[src/rtl/instr_sequencer.sv]
// ---------------------------------------------------------------------------
// instr_sequencer
//
// Multi-cycle FETCH / DECODE / EXEC / WB sequencer for the 8-bit CPU. It owns
// the program counter and the instruction register, fetches instructions over
// a req/ack handshake, hands the opcode to the control unit and emits the
// per-instruction control-unit enable and writeback strobe.
//
// Optional feature macro: SEQ_TIMEOUT_EN
//   defined   : FETCH gives up after MAX_WAIT un-acked cycles and enters FAULT
//   undefined : FETCH waits indefinitely, Fault is tied to 0
//
// Ports:
//   Clk        in   rising-edge clock
//   Reset      in   asynchronous, active-high reset
//   Run        in   level; 1 = execute instructions
//   Imem_req   out  fetch request, high throughout FETCH
//   Imem_addr  out  fetch address (equals Pc)
//   Imem_ack   in   instruction memory returns data this cycle
//   Imem_data  in   instruction word, valid when Imem_ack = 1
//   Opcode     out  IR[7:5] to the control unit
//   Operand    out  IR[ADDR_W-1:0]
//   Cu_en      out  one-cycle control-unit enable in DECODE
//   Wb_strobe  out  one-cycle commit pulse in WB
//   Pc         out  current program counter
//   Busy       out  state is FETCH, DECODE, EXEC or WB
//   Halted     out  HALT state reached
//   Fault      out  fetch timeout (SEQ_TIMEOUT_EN only)
//   Dbg_state  out  encoded FSM state for observation
//
// Fetch handshake: Imem_req is high for every cycle spent in FETCH and
// Imem_addr is held at Pc for that whole time. A transfer completes on the
// rising edge where Imem_req and Imem_ack are both 1; Imem_data is captured on
// that edge. Imem_ack in any other state carries no meaning and is ignored.
// ---------------------------------------------------------------------------
module instr_sequencer #(
    parameter int ADDR_W   = 5,
    parameter int INSTR_W  = 8,
    parameter int MAX_WAIT = 15
) (
    input  logic               Clk,
    input  logic               Reset,
    input  logic               Run,
    output logic               Imem_req,
    output logic [ADDR_W-1:0]  Imem_addr,
    input  logic               Imem_ack,
    input  logic [INSTR_W-1:0] Imem_data,
    output logic [2:0]         Opcode,
    output logic [ADDR_W-1:0]  Operand,
    output logic               Cu_en,
    output logic               Wb_strobe,
    output logic [ADDR_W-1:0]  Pc,
    output logic               Busy,
    output logic               Halted,
    output logic               Fault,
    output logic [2:0]         Dbg_state
);

    typedef enum logic [2:0] {
        S_IDLE   = 3'd0,
        S_FETCH  = 3'd1,
        S_DECODE = 3'd2,
        S_EXEC   = 3'd3,
        S_WB     = 3'd4,
        S_HALT   = 3'd5,
        S_FAULT  = 3'd6
    } state_t;

    localparam logic [2:0] OP_JMP  = 3'b001;
    localparam logic [2:0] OP_HALT = 3'b111;

    state_t              state;
    state_t              state_nxt;
    logic [ADDR_W-1:0]   pc_q;
    logic [ADDR_W-1:0]   pc_nxt;
    logic [INSTR_W-1:0]  ir_q;
    logic                ir_load;

`ifdef SEQ_TIMEOUT_EN
    localparam int CNT_W = $clog2(MAX_WAIT + 1);
    logic [CNT_W-1:0] wait_cnt;
    logic             wait_expired;

    // True in the FETCH cycle whose missing ack would bring the count to
    // MAX_WAIT; an ack in that same cycle still takes priority.
    assign wait_expired = (wait_cnt == CNT_W'(MAX_WAIT - 1));
`else
    // Parameter only meaningful with the timeout feature; a degenerate value
    // is tolerated here because nothing in this build depends on it.
    if (MAX_WAIT < 1) begin : g_max_wait_unused
    end
`endif

    // ------------------------------------------------------------------
    // State, PC and IR registers
    // ------------------------------------------------------------------
    always_ff @(posedge Clk or posedge Reset) begin
        if (Reset) begin
            state <= S_IDLE;
            pc_q  <= '0;
            ir_q  <= '0;
        end else begin
            state <= state_nxt;
            pc_q  <= pc_nxt;
            if (ir_load) begin
                ir_q <= Imem_data;
            end
        end
    end

`ifdef SEQ_TIMEOUT_EN
    always_ff @(posedge Clk or posedge Reset) begin
        if (Reset) begin
            wait_cnt <= '0;
        end else if (state_nxt == S_FETCH && state != S_FETCH) begin
            wait_cnt <= '0;
        end else if (state == S_FETCH && !Imem_ack) begin
            wait_cnt <= wait_cnt + CNT_W'(1);
        end
    end
`endif

    // ------------------------------------------------------------------
    // Next-state logic
    // ------------------------------------------------------------------
    always_comb begin
        state_nxt = state;
        pc_nxt    = pc_q;
        ir_load   = 1'b0;
        case (state)
            S_IDLE: begin
                if (Run) begin
                    state_nxt = S_FETCH;
                end
            end
            S_FETCH: begin
                if (Imem_ack) begin
                    ir_load   = 1'b1;
                    state_nxt = S_DECODE;
                end
`ifdef SEQ_TIMEOUT_EN
                else if (wait_expired) begin
                    state_nxt = S_FAULT;
                end
`endif
            end
            S_DECODE: begin
                state_nxt = S_EXEC;
            end
            S_EXEC: begin
                // A jump retires here without a writeback cycle.
                if (Opcode == OP_JMP) begin
                    pc_nxt    = Operand;
                    state_nxt = Run ? S_FETCH : S_IDLE;
                end else if (Opcode == OP_HALT) begin
                    state_nxt = S_HALT;
                end else begin
                    state_nxt = S_WB;
                end
            end
            S_WB: begin
                // Natural ADDR_W-bit overflow gives the required wrap to 0.
                pc_nxt    = pc_q + ADDR_W'(1);
                state_nxt = Run ? S_FETCH : S_IDLE;
            end
            S_HALT: begin
                state_nxt = S_HALT;
            end
            S_FAULT: begin
                state_nxt = S_FAULT;
            end
            default: begin
                state_nxt = S_IDLE;
            end
        endcase
    end

    // ------------------------------------------------------------------
    // Outputs decoded straight from the state register, so an asynchronous
    // Reset removes Imem_req without waiting for a clock edge.
    // ------------------------------------------------------------------
    assign Imem_req  = (state == S_FETCH);
    assign Imem_addr = pc_q;
    assign Pc        = pc_q;
    assign Opcode    = ir_q[INSTR_W-1 -: 3];
    assign Operand   = ir_q[ADDR_W-1:0];
    assign Cu_en     = (state == S_DECODE);
    assign Wb_strobe = (state == S_WB);
    assign Busy      = (state == S_FETCH) || (state == S_DECODE) ||
                       (state == S_EXEC)  || (state == S_WB);
    assign Halted    = (state == S_HALT);
`ifdef SEQ_TIMEOUT_EN
    assign Fault     = (state == S_FAULT);
`else
    assign Fault     = 1'b0;
`endif
    assign Dbg_state = state;

endmodule

[config.mk]
export PLATFORM = asap7
export DESIGN_NAME = instr_sequencer
export DESIGN_NICKNAME = d
export VERILOG_FILES = /design/src/rtl/instr_sequencer.sv
export SDC_FILE = /design/constraint.sdc
export NUM_CORES = 1
export LEC_CHECK = 0
export BUFFER_PORTS_ARGS = -buffer_cell BUFx3_ASAP7_75t_R
export CORE_ASPECT_RATIO = 0.6
export CORE_UTILIZATION = 40
export CORNER = WC
export DETAILED_ROUTE_END_ITERATION = 7
export PLACE_DENSITY = 0.71
export SYNTH_ARGS = -nofsm -noshare
export SYNTH_HDL_FRONTEND = slang
export SYNTH_SLANG_ARGS = --single-unit
[constraint.sdc]
# times in ps, capacitances in fF
create_clock -name Clk -period 705 [get_ports Clk]
set_clock_uncertainty 5 [all_clocks]
set_input_delay 35.25 -clock Clk [delete_from_list [all_inputs] [get_ports Clk]]
set_output_delay 35.25 -clock Clk [all_outputs]
set_load 0.5 [all_outputs]
## After elaboration in Yosys (flattened, before gate mapping)

Cells that the tools add are included.

| word-level totals | value |
|---|---|
| register bits | 16 |
| bits of input ports | 12 |
| word-level logic and storage cells | 32 |

| cells by class | value |
|---|---|
| $add $sub $neg | 1 |
| equality and inequality tests | 11 |
| muxes and demuxes | 10 |
| reductions and logical operators | 7 |

Operator list:

| operator | number |
|---|---|
| 3-bit one-hot mux with 7 select lines | 1 |
| 3-bit == test (second input constant) | 4 |
| 5-bit one-hot mux with 2 select lines | 1 |
| 3-bit two-way mux | 3 |
| 3-bit by 1-bit == test with 1-bit output (second input constant) | 2 |
| 3-bit by 2-bit == test with 1-bit output (second input constant) | 2 |
| 5-bit by 1-bit adder with 5-bit output (second input constant) | 1 |
| 5-bit two-way mux | 1 |
| 1-bit two-way mux | 4 |
| 2-bit inequality test (second input constant) | 2 |
| 2-bit AND reduction | 2 |
| 3-bit zero test | 1 |
| 1-bit logical OR | 3 |
| 2-bit by 1-bit inequality test with 1-bit output (second input constant) | 1 |
| 2-bit nonzero test | 1 |

## Logic depth before layout (Yosys ltp)

Gate-level depths: netlist of the first run.

| depth | value |
|---|---|
| depth in word-level cells | 4 |
| gate-level depth with buffers | 7 |
| mapped depth without buffers | 4 |

## Least setup slack after synthesis of the first run

Ideal clock, no wire load.

| timing | value |
|---|---|
| path kind | flip-flop to flip-flop |
| start point | register state[2] (netlist: Dbg_state[2]) |
| end point | register pc_q[3] (netlist: Imem_addr[3]) |
| data arrival time | 344.8 ps |
| data required time | 689.4 ps |
| setup slack | 344.7 ps |
| stages on the path, launching flop included | 6 |
| buffers on the path | 1 |
| clock period less this slack | 360.3 ps |
| cell sequence | DFFASRHQNx1 INVx3 OR3x2 OR4x1 OA211x2 BUFx6f |

| on the way | value |
|---|---|
| cells in the longest elaborated chain, start to end | 3 |
| elaborated cells between the ends (all ways) | 6 |
| those cells by class | 3 x eq/ne; 1 x mux; 2 x reduce/logical |

RTL lines:

| item | RTL line | source |
|---|---|---|
| start, declared | 72 | `state_t state;` |
| start signal, assigned | 103 | `state <= state_nxt;` |
| 3-bit by 2-bit == test with 1-bit output / 3-bit == test (equally long branches) | 130 | `case (state)` |
| 2-bit inequality test (no line) / 2-bit nonzero test (equally long branches) | - |  |
| 2-bit AND reduction (no line) | - |  |
| end signal, assigned | 104 | `pc_q <= pc_nxt;` |
| end, declared | 74 | `logic [ADDR_W-1:0] pc_q;` |

Parallel ways exist; a longest one is shown, timed or not.
A chain may end at the register's enable or synchronous reset.

## Final worst setup path of the first run

| timing | value |
|---|---|
| start point | register state[2] (netlist: Dbg_state[2]) |
| end point | register ir_q[3] |

| on the way | value |
|---|---|
| cells in the longest elaborated chain, start to end | 2 |

RTL lines:

| item | RTL line | source |
|---|---|---|
| 3-bit by 1-bit == test with 1-bit output | 130 |  |
| 1-bit two-way mux | 130 |  |
| end signal, assigned | 106 | `ir_q <= Imem_data;` |
| end, declared | 76 | `logic [INSTR_W-1:0] ir_q;` |

Every way passes these cells.

==> flow_results.org, run 1 <==
** Floorplan
- The core region is between 30 and 40 um^2.
- The die covers 66.6 um^2.
- The floorplan step set the die height to 6.74 um.
- Total I/O pin count :: 39
- Horizontal extent of the die :: approximately 10 um
- The initial utilization of the core area, before any placement, comes to 0.416.
- Row cnt :: 17

** STA
- Setup violations remaining at the end of the flow were counted as 0.
- Static timing analysis puts the maximum clock frequency at between 2000 and 2500 MHz.
- Shortest period the worst path allows :: 470 ps
- Measured against its own limit, the worst slew margin works out to 0.302.
- Total Negative Setup Slacks :: 0 ps
- Setup repair after global routing left no endpoint under its margin.
- The number of failing hold endpoints at the final stage is 0.
- Transition time at the pin with the least slew margin :: 224 ps
- In the finished design, the share of the clock period the worst path needs comes to 0.667.
- Count of final max-slew check failures :: 0

** Placement
- The congestion estimate from routability-driven global placement came to between 0.5 and 0.6.
- Post-Place Cells :: about 180
- After detailed placement, the total cell area comes to around 18 um^2.
- Buffers placed on the I/O ports in this run total 37.
- Placed wire-length estimate :: 243 um

** Clock tree
- TritonCTS built the clock tree.
- Clock Tree Root :: BUFx2_ASAP7_75t_R
- Counting along the longest clock path gives a buffer depth of 2.
- Clock-pin slew reported for the worst setup and hold paths after clock tree synthesis :: 45 ps
- Clock tree synthesis inserted a total of 3 buffers.
- The clock reaches the later pin of the worst-skew pair after between 60 and 70 ps.
- Number of buffers inserted by hold repair at cts :: 8
- Number of setup buffers added after CTS :: 0
- The number of gates resized after CTS was 0.
- Clock H-tree levels :: 1
- Sink count of the clock tree :: 16

** Drt
- Average detailed-routed wire length per instance :: between 1.5 and 2 um
- After detailed routing, the number of remaining DRC violations is 0.
- Signal routing reaches up to M5.
- In the routed layout, each cell is associated on average with a via count of between 5 and 6.
- The count of nets left with antenna violations once routing finished came out at 0.
- The detailed router put a total of 124 um of wire on M2.
- Detailed routing placed a total of 39 um of wire on M4.
- For this block, the routed nets add up to a little over 300 um of wire.
- The first TritonRoute pass finished after 2 iterations.
- M3 WL :: between 100 and 150 um
- Detailed Route Iter0 Violations :: 25
- The detailed router placed 1155 vias in this run.

** Global routing
- Maximum number of pins on one net before global-route repair :: 18
- GR Overflow Total :: 0
- Vias in the first global route :: a little over 1000
- First-pass GRT wire length :: 473 um
- For this run, the total global-route usage over all layers was measured as 0.0562.

** Layout
- From synthesis to final layout, the design area changed by 29.3%.
- Layout Utilization :: 0.538
- Final Instance Count excl. Fillers :: about 190
- Leaving out fill and tap cells, the most frequent cells in the layout are BUFx3_ASAP7_75t_R (37), DFFASRHQNx1_ASAP7_75t_R (16), TIEHIx1_ASAP7_75t_R (16).
- Fraction of layout cells with a size suffix above 1 :: 0.488
- Fill cells in the final layout number roughly 200.
- Most frequent standard cell in the layout excluding fill and tap cells :: BUFx3_ASAP7_75t_R
- With fillers left out, the area of the finished cells amounts to approximately 19 um^2.
- The net count of the finished layout is roughly 170.
- 0 antenna diodes ended up in the layout.

** Critical path
- For this run, the slowest stage of the critical path takes between 150 and 200 ps.
- Internal reg-to-reg setup slack :: 235 ps
- Critical Path Source Type :: flop
- At the worst endpoint, the required time is 739 ps.
- For the worst setup path, the data arrival time is between 500 and 600 ps.
- Slowest stage cell, crit path :: DFFASRHQNx1_ASAP7_75t_R
- Along the worst path, the maximum fanout reaches 17.
- The critical path goes through INVx3 > OR4x1 > NAND2x1 > OA21x2.
- By startpoint and endpoint, the worst setup path is classified as reg -> reg.
- Critical Path Sink Type :: flop

** Synthesis
- Mean Syn Cell Area :: 0.135 um^2
- For this run, the number of Yosys warnings is 1.
- The share of the Yosys chip area taken by registers is 0.405.
- Most area-hungry cell type in the Yosys netlist :: DFFASRHQNx1_ASAP7_75t_R
- Area contributors post-synth :: DFFASRHQNx1_ASAP7_75t_R (41%), OA21x2_ASAP7_75t_R (6.1%), BUFx6f_ASAP7_75t_R (4.9%)
- Synthesis produced 111 cells.
- Flops & latches, synth :: 16
- The synthesized netlist contains 31 unique library cells.
- Share of Yosys cell area claimed by the top area cell type :: 0.405
- The mapped netlist covers about 15 um^2.

** Power
- Static leakage :: between 150 and 200 nW
- Peak ir drop on the vdd network :: 1.58 mV
- Power spread over the standard cell area amounts to about 7300 nW/um^2.

** Min path
- Worst min-delay path category :: in -> async

** Run
- Max cap viols :: 0

** Outcome
- Result of the run :: finished clean
[critical path, delay by kind of cell (launching register included)]
kind,cells,cell delay [ps]
simple gates,2,179
buf+inv,1,45
flops,1,172
compound gates,1,39
[routing by layer]
metal | up-vias | GRT usage
M1 | 443 | -
M2 | 618 | 0.126
M3 | 76 | 0.0952
M4 | 18 | 0.0391
M5 | 0 | 0.0172
M6 | 0 | 0
M7 | - | 0
[Yosys cell counts]
library cell,n
NOR2x1_ASAP7_75t_R,2
OR2x2_ASAP7_75t_R,1
XOR2x2_ASAP7_75t_R,1
INVx3_ASAP7_75t_R,3
NAND2x2_ASAP7_75t_R,1
NAND2x1_ASAP7_75t_R,8
XNOR2x2_ASAP7_75t_R,1
OAI21x1_ASAP7_75t_R,4
INVx2_ASAP7_75t_R,2
OA31x2_ASAP7_75t_R,1
DFFASRHQNx1_ASAP7_75t_R,16
AO21x1_ASAP7_75t_R,3
AO221x1_ASAP7_75t_R,2
NOR2x2_ASAP7_75t_R,1
AND2x2_ASAP7_75t_R,2
OAI22x1_ASAP7_75t_R,1
BUFx3_ASAP7_75t_R,1
OR3x1_ASAP7_75t_R,3
TIEHIx1_ASAP7_75t_R,1
OA21x2_ASAP7_75t_R,9
OA33x2_ASAP7_75t_R,1
OA211x2_ASAP7_75t_R,4
OR4x1_ASAP7_75t_R,6
INVx1_ASAP7_75t_R,13
TIELOx1_ASAP7_75t_R,1
OR3x2_ASAP7_75t_R,1
AND3x1_ASAP7_75t_R,6
BUFx2_ASAP7_75t_R,9
OA22x2_ASAP7_75t_R,1
BUFx6f_ASAP7_75t_R,5
AO32x1_ASAP7_75t_R,1
[per-stage QoR]
step	hold WS, ps	power [W]	worst slack (ps)
final	10.7	0.000141	235
after global routing	11.5	0.000147	217
after CTS	12.0	0.000142	239
after detailed placement	68.8	0.000128	244
after global placement	68.5	0.000127	252
after floorplan	45.1	0.000109	345
[cell type report]
type,instances,area [um^2],share of cell area
Clock buffer,4,0.394,0.0203
Inverter,18,0.904,0.0467
Multi-Input combinational cell,60,6.43,0.332
Sequential cell,16,6.07,0.313
Tap cell,34,0.991,0.0512
Tie cell,17,0.744,0.0384
Timing Repair Buffer,45,3.82,0.197
[flip-flops by register name, indices dropped and copies added, names as in the netlist]
signal     count
Imem_addr      5
ir_q           8
Dbg_state      3
[worst paths after layout]
path	start	endpoint	depth (start not counted)
max	Dbg_state[2]$_DFFE_PP0P_	ir_q[3]$_DFFE_PP0P_	4
min	Reset	ir_q[7]$_DFFE_PP0P_	2
max reg2reg	Dbg_state[2]$_DFFE_PP0P_	ir_q[3]$_DFFE_PP0P_	4
min reg2reg	Imem_addr[4]$_DFFE_PP0P_	Imem_addr[4]$_DFFE_PP0P_	1
max in group asynchronous	Reset	ir_q[0]$_DFFE_PP0P_	2
min in group Clk	Imem_data[4]	ir_q[4]$_DFFE_PP0P_	3
[power breakdown]
part	total, W	switching (W)	leakage [nW]	internal, W
registers	0.0000499	0.0000140	40.2	0.0000359
clock network	0.0000139	0.00000677	6.13	0.00000714
logic	0.0000773	0.0000305	152	0.0000467
total	0.000141	0.0000513	198	0.0000897
[cells by family (layout without fill, tap and decap cells)]
kind of cell | after synthesis | in the layout | synth area share
XOR/XNOR | 2 | 2 | 0.0214
AO/OA/AOI/OAI | 27 | 27 | 0.212
flip-flops | 16 | 16 | 0.405
buffers and inverters | 33 | 67 | 0.159
AND/OR/NAND/NOR | 31 | 31 | 0.196
other | 2 | 17 | 0.00585
Power figures use the tool's default switching activity.
==> inputs of run 2 (changes only) <==
--- a/config.mk
+++ b/config.mk
@@ -10,7 +10,7 @@
 export CORE_UTILIZATION = 40
 export CORNER = WC
 export DETAILED_ROUTE_END_ITERATION = 7
-export PLACE_DENSITY = 0.71
+export PLACE_DENSITY = 0.74
 export SYNTH_ARGS = -nofsm -noshare
 export SYNTH_HDL_FRONTEND = slang
 export SYNTH_SLANG_ARGS = --single-unit
==> constraint.sdc (replaced) <==
# times in ps, capacitances in fF
create_clock -name Clk -period 410 [get_ports Clk]
set_clock_uncertainty 5 [all_clocks]
set_input_delay 20.5 -clock Clk [delete_from_list [all_inputs] [get_ports Clk]]
set_output_delay 20.5 -clock Clk [all_outputs]
set_load 0.5 [all_outputs]
==> flow_results.org, run 2 (synthesis results as in run 1) <==
** Critical path
- Start-to-end type of the worst setup path :: reg -> out
- Delay of the slowest critical-path stage :: 148 ps (-24 ps)
- Critical Path Sink Type :: output pin
- In this run the worst setup path begins at Dbg_state[0]$_DFFE_PP0P_.
- Required time at the worst-slack endpoint :: 385 ps (-354 ps)
- Worst path arrival time :: 373 ps (-131 ps)
- STA classifies the critical path startpoint as a flop.
- The signal on the critical path passes through NAND2x2 > XNOR2x2 > BUFx3.
- The buffers plus inverters on the worst setup path was 1 (unchanged).
- The worst reg-to-reg path cell count was 4 (unchanged).
- Internal reg-to-reg setup slack :: 38 ps (-197 ps)
- In this design, the largest share of critical-path delay is due to flip-flops.
- Levels on crit path :: 3 (-1)
- Origin of the critical flop-to-flop path :: Dbg_state[0]$_DFFE_PP0P_
- Among all stages on the critical path, the largest delay is contributed by DFFASRHQNx1_ASAP7_75t_R.
- The biggest fanout along the worst timing path came to 9 (-8).
- Capture point of the worst reg-to-reg path :: Imem_addr[4]$_DFFE_PP0P_

** Clock tree
- The number of buffers inserted to repair setup after CTS is 0 (unchanged).
- Number of buffers created by CTS :: 3 (unchanged)
- Post-CTS Resized :: 0 (unchanged)
- CTS tree :: built
- The CTS clock-pin slew for the worst setup and hold paths was 46 ps (about the same).
- The maximum root-to-sink buffer count was 2 (unchanged).
- The number of H-tree levels is 1 (unchanged).
- Number of buffers inserted by hold repair at cts :: 16 (+8)
- Clock Tree Root :: BUFx2_ASAP7_75t_R
- Sink count of the clock tree :: 16 (unchanged)
- The clock latency on the worst-skew pair is 65 ps (about the same).

** Drt
- Post-detailed-route DRC marker count :: 0 (unchanged)
- The DRC marker count from the first detailed-route iteration is 29 (+16%).
- The M4 wirelength from detailed routing was 43 um (+10%).
- The average via count per standard cell was 5.70 (-4.3%).
- Vias :: 1174 (+1.6%)
- Count of antenna-violating nets left after detailed routing :: 0 (unchanged)
- Highest routed metal layer :: M5
- Average detailed-routed wire length per instance :: 1.54 um (-2.1%)
- Drt total wl :: 318 um (+3.9%)
- The amount of wire on M3 after detailed routing is 133 um (+3.9%).
- The detailed-routing wirelength on M2 is 127 um (+2.4%).
- The iteration count of the initial detailed-routing pass is 4 (+2).

** STA
- Post-route setup slack :: 11.7 ps (-223 ps)
- The total count of max-transition violations in the final report was 0 (unchanged).
- The final-layout setup total negative slack was 0 ps (unchanged).
- Hold slack :: 19.8 ps (+9.17 ps)
- The worst path needs 398 ps of the cycle, external delays included.
- The number of failing hold endpoints at the final stage was 0 (unchanged).
- The slew at the pin closest to its max-slew limit was 214 ps (-9.19 ps).
- Setup repair after global routing missed its margin :: false
- Relative slew margins :: 0.330 (+0.0287)
- Timing would allow up to roughly 2500 MHz.
- Total of endpoints with negative setup slack in the final report :: 0 (unchanged)
- Dividing the final minimum period by the clock period gives 0.971.

** Global routing
- The number of global-route vias before repair came to 1155 (+11%).
- The largest net degree at the start of global routing was 18 (unchanged).
- The global-route congestion overflow total came to 0 (unchanged).
- Gr usage total :: 0.0605 (+0.00434)
- The first-pass GRT wire length came to 510 um (+7.8%).

** Floorplan
- Row cnt :: 17 (unchanged)
- Placeable core region :: 35.9 um^2 (unchanged)
- The I/O pin count came to 39 (unchanged).
- Total die area :: 66.6 um^2 (unchanged)
- The overall die width came to 9.89 um (unchanged).
- The initial core utilization is 0.416 (unchanged).
- Die extent in y :: 6.74 um (unchanged)

** Min path
- Worst min-delay path category :: in -> async

** Run
- Max cap viols :: 0 (unchanged)

** Outcome
- Result of the run :: finished clean

** Power
- Static leakage :: 211 nW (+6.5%)
- Peak ir drop on the vdd network :: 2.97 mV (+87%)
- Total power per unit cell area :: 12200 nW/um^2 (+67%)

** Layout
- The total number of nets in the final design came to 185 (+6.9%).
- The number of antenna cells inserted was 0 (unchanged).
- Largest register by flop count :: ir_q
- The library cell used most frequently in the layout, excluding fill and tap cells, is BUFx3_ASAP7_75t_R.
- Most frequent cells in the layout :: BUFx3_ASAP7_75t_R (39), BUFx2_ASAP7_75t_R (21), DFFASRHQNx1_ASAP7_75t_R (16), TIEHIx1_ASAP7_75t_R (16), INVx1_ASAP7_75t_R (13)
- The area growth from synthesis to layout is 35.4%.
- Layout Utilization :: 0.563 (+0.0252)
- The number of flip-flops in the largest register was 8 (unchanged).
- The proportion of layout cells with a drive suffix above 1 is 0.523 (+0.0358).

** Placement
- The routability-driven placement congestion ratio was 0.537 (+0.19%).
- The minimum setup slack after placement is 39.6 ps (-205 ps).
- Total of buffers placed on input and output ports :: 37 (unchanged)
- The HPWL after detailed placement is 251 um (+3.5%).
==> run 2: power by group <==
part	leakage (nW)	switching [W]	internal, W
logic	165	0.0000586	0.0000825
registers	40.2	0.0000193	0.0000617
clock network	6.13	0.0000118	0.0000123
==> run 2: cell type report <==
cell class	instances	area, um^2
fillers	197	15.7
multi-input cells	60	6.43
flip-flops and latches	16	6.07
repair buffers	57	4.72
well taps	34	0.991
inverters	18	0.904
tie cells	17	0.744
clock buffers	4	0.394
==> run 2: worst max-delay path by stage <==
stage,to,slack [ps]
global placement,Imem_addr[3]$_DFFE_PP0P_,47
global route,Busy,0.09
finish,Busy,12
detailed placement,Imem_addr[3]$_DFFE_PP0P_,40
floorplan,Imem_addr[3]$_DFFE_PP0P_,50
CTS,Busy,11
==> run 2: stage by stage <==
| step | instance area (um^2) | std cells | power [W] |
|---|---|---|---|
| floorplan | 15.6 | 126 | 0.000187 |
| global placement | 18.6 | 185 | 0.000220 |
| detailed placement | 18.6 | 185 | 0.000222 |
| CTS | 20.2 | 205 | 0.000248 |
| global route | 20.3 | 206 | 0.000256 |
| finish | 20.3 | 206 | 0.000246 |
==> run 2: per-layer routing <==
| layer | vias up | GRT usage |
|---|---|---|
| M1 | 467 | - |
| M2 | 608 | 0.133 |
| M3 | 83 | 0.109 |
| M4 | 16 | 0.0410 |
| M5 | 0 | 0.0138 |
| M6 | 0 | 0 |
| M7 | - | 0 |
==> run 2: tightest hold or removal path: cells and delay by family <==
kind	cells	cell delay (ps)
buffers and inverters	3	131
==> inputs of run 3 (changes only) <==
--- a/config.mk
+++ b/config.mk
@@ -10,6 +10,7 @@
 export CORE_UTILIZATION = 40
 export CORNER = WC
 export DETAILED_ROUTE_END_ITERATION = 7
+export MAX_ROUTING_LAYER = M5
 export PLACE_DENSITY = 0.74
 export SYNTH_ARGS = -nofsm -noshare
 export SYNTH_HDL_FRONTEND = slang
==> flow_results.org, run 3 (synthesis results as in run 1) <==
** Outcome
- Result of the run :: finished clean

** Drt
- Detailed Route Iter0 Violations :: 7 (-76%)
- Average detailed-routed wire length per instance :: 1.57 um (+1.4%)
- The iteration count of the initial detailed-routing pass was 2 (-2).
- The post-detailed-route count of antenna-violating nets is 0 (unchanged).
- The amount of wire on M3 after detailed routing is 141 um (+6.0%).
- The detailed-routing wirelength on M2 was 134 um (+5.5%).
- Drt total wl :: 324 um (+1.9%)
- The residual DRC count came to 0 (unchanged).
- The total via count after detailed routing was 1232 (+4.9%).
- Via count normalized by instance count :: 5.95 (+4.4%)
- Detail Route M4 WL :: 36 um (-16%)

** Clock tree
- Max Root-Sink Buffers :: 2 (unchanged)
- Post-CTS Resized :: 0 (unchanged)
- Sink count of the clock tree :: 16 (unchanged)
- The number of buffers created by CTS was 3 (unchanged).
- The CTS clock-pin slew for the worst setup and hold paths came to 47 ps (about the same).
- The clock latency on the worst-skew pair came to 66 ps (about the same).
- The number of H-tree levels is 1 (unchanged).
- TritonCTS built the clock tree.
- The root buffer cell chosen for the clock tree is BUFx2_ASAP7_75t_R.

** Power
- Peak ir drop on the vdd network :: 2.64 mV (-11%)
- The power per cell area came to 12300 nW/um^2 (+0.87%).
- The standby leakage power was 214 nW (+1.4%).

** Placement
- The area of placed instances was 18.6 um^2 (unchanged).
- Placed wire-length estimate :: 247 um (-1.7%)
- Total of buffers placed on input and output ports :: 37 (unchanged)
- The routability-driven placement congestion ratio came to 0.605 (+13%).

** Critical path
- Start-to-end type of the worst setup path :: reg -> reg
- The required time of the critical path came to 446 ps (+62 ps).
- The worst setup path is captured at a flop.
- The biggest fanout along the worst timing path was 17 (+8).
- Internal reg-to-reg setup slack :: 28 ps (-10 ps)
- Critical Path Source Type :: flop
- The critical path arrival came to 419 ps (+46 ps).

** STA
- The slew at the pin closest to its max-slew limit came to 216 ps (+1.78 ps).
- The total of endpoints with negative setup slack in the final report came to 0 (unchanged).
- Hold violation count in the final report :: 0 (unchanged)
- Setup repair after global routing left no endpoint under its margin.
- The fmax came to 2620 MHz (+4.2%).
- The relative max-transition margin came to 0.325 (-0.00555).
- The total count of max-transition violations in the final report was 0 (unchanged).
- The shortest clock period the worst path allows after layout came to 382 ps (-15.9 ps).
- Post-route fraction of the period consumed by the critical path :: 0.933 (-0.0388)
- Total Negative Setup Slacks :: 0 ps (unchanged)

** Layout
- Antenna cell count :: 0 (unchanged)
- Total Nets Final :: 186 (+0.54%)
- Leaving out fill and tap cells, the most frequent cell in the layout is BUFx3_ASAP7_75t_R.
- The proportion of layout cells with a drive suffix above 1 is 0.526 (+0.00276).
- The final design area excluding fillers is 20.4 um^2 (+0.72%).
- Largest register FFs :: 8 (unchanged)
- Area growth from synthesis to layout :: 36.4%
- More flip-flops sit in one register than any other, and that register is ir_q.
- Most frequent cells in the layout :: BUFx3_ASAP7_75t_R (39), BUFx2_ASAP7_75t_R (21), DFFASRHQNx1_ASAP7_75t_R (16), TIEHIx1_ASAP7_75t_R (16), INVx1_ASAP7_75t_R (13)

** Global routing
- The number of global-route vias before repair came to 1167 (+1.0%).
- Maximum number of pins on one net before global-route repair :: 18 (unchanged)
- GR Overflow Total :: 0 (unchanged)
- The global-route total usage across every layer came to 0.0799 (+0.0194).
- The first-pass GRT wire length was 524 um (+2.7%).

** Floorplan
- Starting utilization of the core area :: 0.416 (unchanged)
- The total die area is 66.6 um^2 (unchanged).
- The row count came to 17 (unchanged).
- The I/O pin count came to 39 (unchanged).
- Placeable core region :: 35.9 um^2 (unchanged)
- Die extent in y :: 6.74 um (unchanged)
- The overall die width came to 9.89 um (unchanged).

** Min path
- In this run the worst hold path is classified as in -> async.

** Run
- Max cap viols :: 0 (unchanged)
## run 3: changes by cell type in the layout (fill, tap and decap cells not counted), sizes merged
cell and delta:
BUF +1
## run 3: power by group
group / switching, W / internal (W)
combinational: 0.0000611 / 0.0000849
sequential: 0.0000182 / 0.0000617
clock: 0.0000119 / 0.0000123
total: 0.0000912 / 0.000159
## run 3: worst paths after layout
path,from,end,cells after the start
worst min register to register,Imem_addr[4]$_DFFE_PP0P_,Imem_addr[4]$_DFFE_PP0P_,1
max in group asynchronous,Reset,Imem_addr[1]$_DFFE_PP0P_,3
min in group Clk,Imem_data[4],ir_q[4]$_DFFE_PP0P_,4
worst min-delay path,Reset,ir_q[4]$_DFFE_PP0P_,3
worst max-delay path,Dbg_state[0]$_DFFE_PP0P_,ir_q[6]$_DFFE_PP0P_,5
worst max register to register,Dbg_state[0]$_DFFE_PP0P_,ir_q[6]$_DFFE_PP0P_,5
## run 3: timing repair
action,in CTS,in global routing
setup buffers,0,1
hold buffers,17,0
hold endpoints to repair,24,0
endpoints found under the setup margin,0,1
## run 3: layer usage
layer  track usage  part of all wire  vias up
M7               -                 0        -
M6               -                 0        0
M5          0.0117             0.034        0
M4          0.0293              0.11       16
M3           0.113              0.44       95
M2           0.145              0.41      652
M1               -                 -      469
## run 3: per-stage QoR
step / setup slack (ps) / hold slack [ps] / utilization / instances / total power, W
2_1_floorplan: 49.7 / 30.3 / - / 126 / 0.000187
6_report: 27.6 / 20.4 / 0.568 / 207 / 0.000250
3_3_place_gp: 47.5 / 53.8 / 0.518 / 185 / 0.000220
4_1_cts: 11.2 / 22.1 / 0.563 / 206 / 0.000248
3_5_place_dp: 39.4 / 54.0 / 0.518 / 185 / 0.000222
5_1_grt: 20.1 / 22.6 / 0.568 / 207 / 0.000260
## run 3: cell type report
class                      instances  area (um^2)
sequential                        16         6.07
fill                             200         15.5
tap                               34        0.991
clock buffer                       4        0.394
tie                               17        0.744
timing repair buffer              58         4.87
multi-input combinational         60         6.43
inverter                          18        0.904
## run 3: critical path: stages, from the launching register on
cell and delay [ps]:
DFFASRHQNx1_ASAP7_75t_R 129, BUFx6f_ASAP7_75t_R 48, OR4x1_ASAP7_75t_R 56, BUFx3_ASAP7_75t_R 54
NAND2x1_ASAP7_75t_R 28, OA21x2_ASAP7_75t_R 35
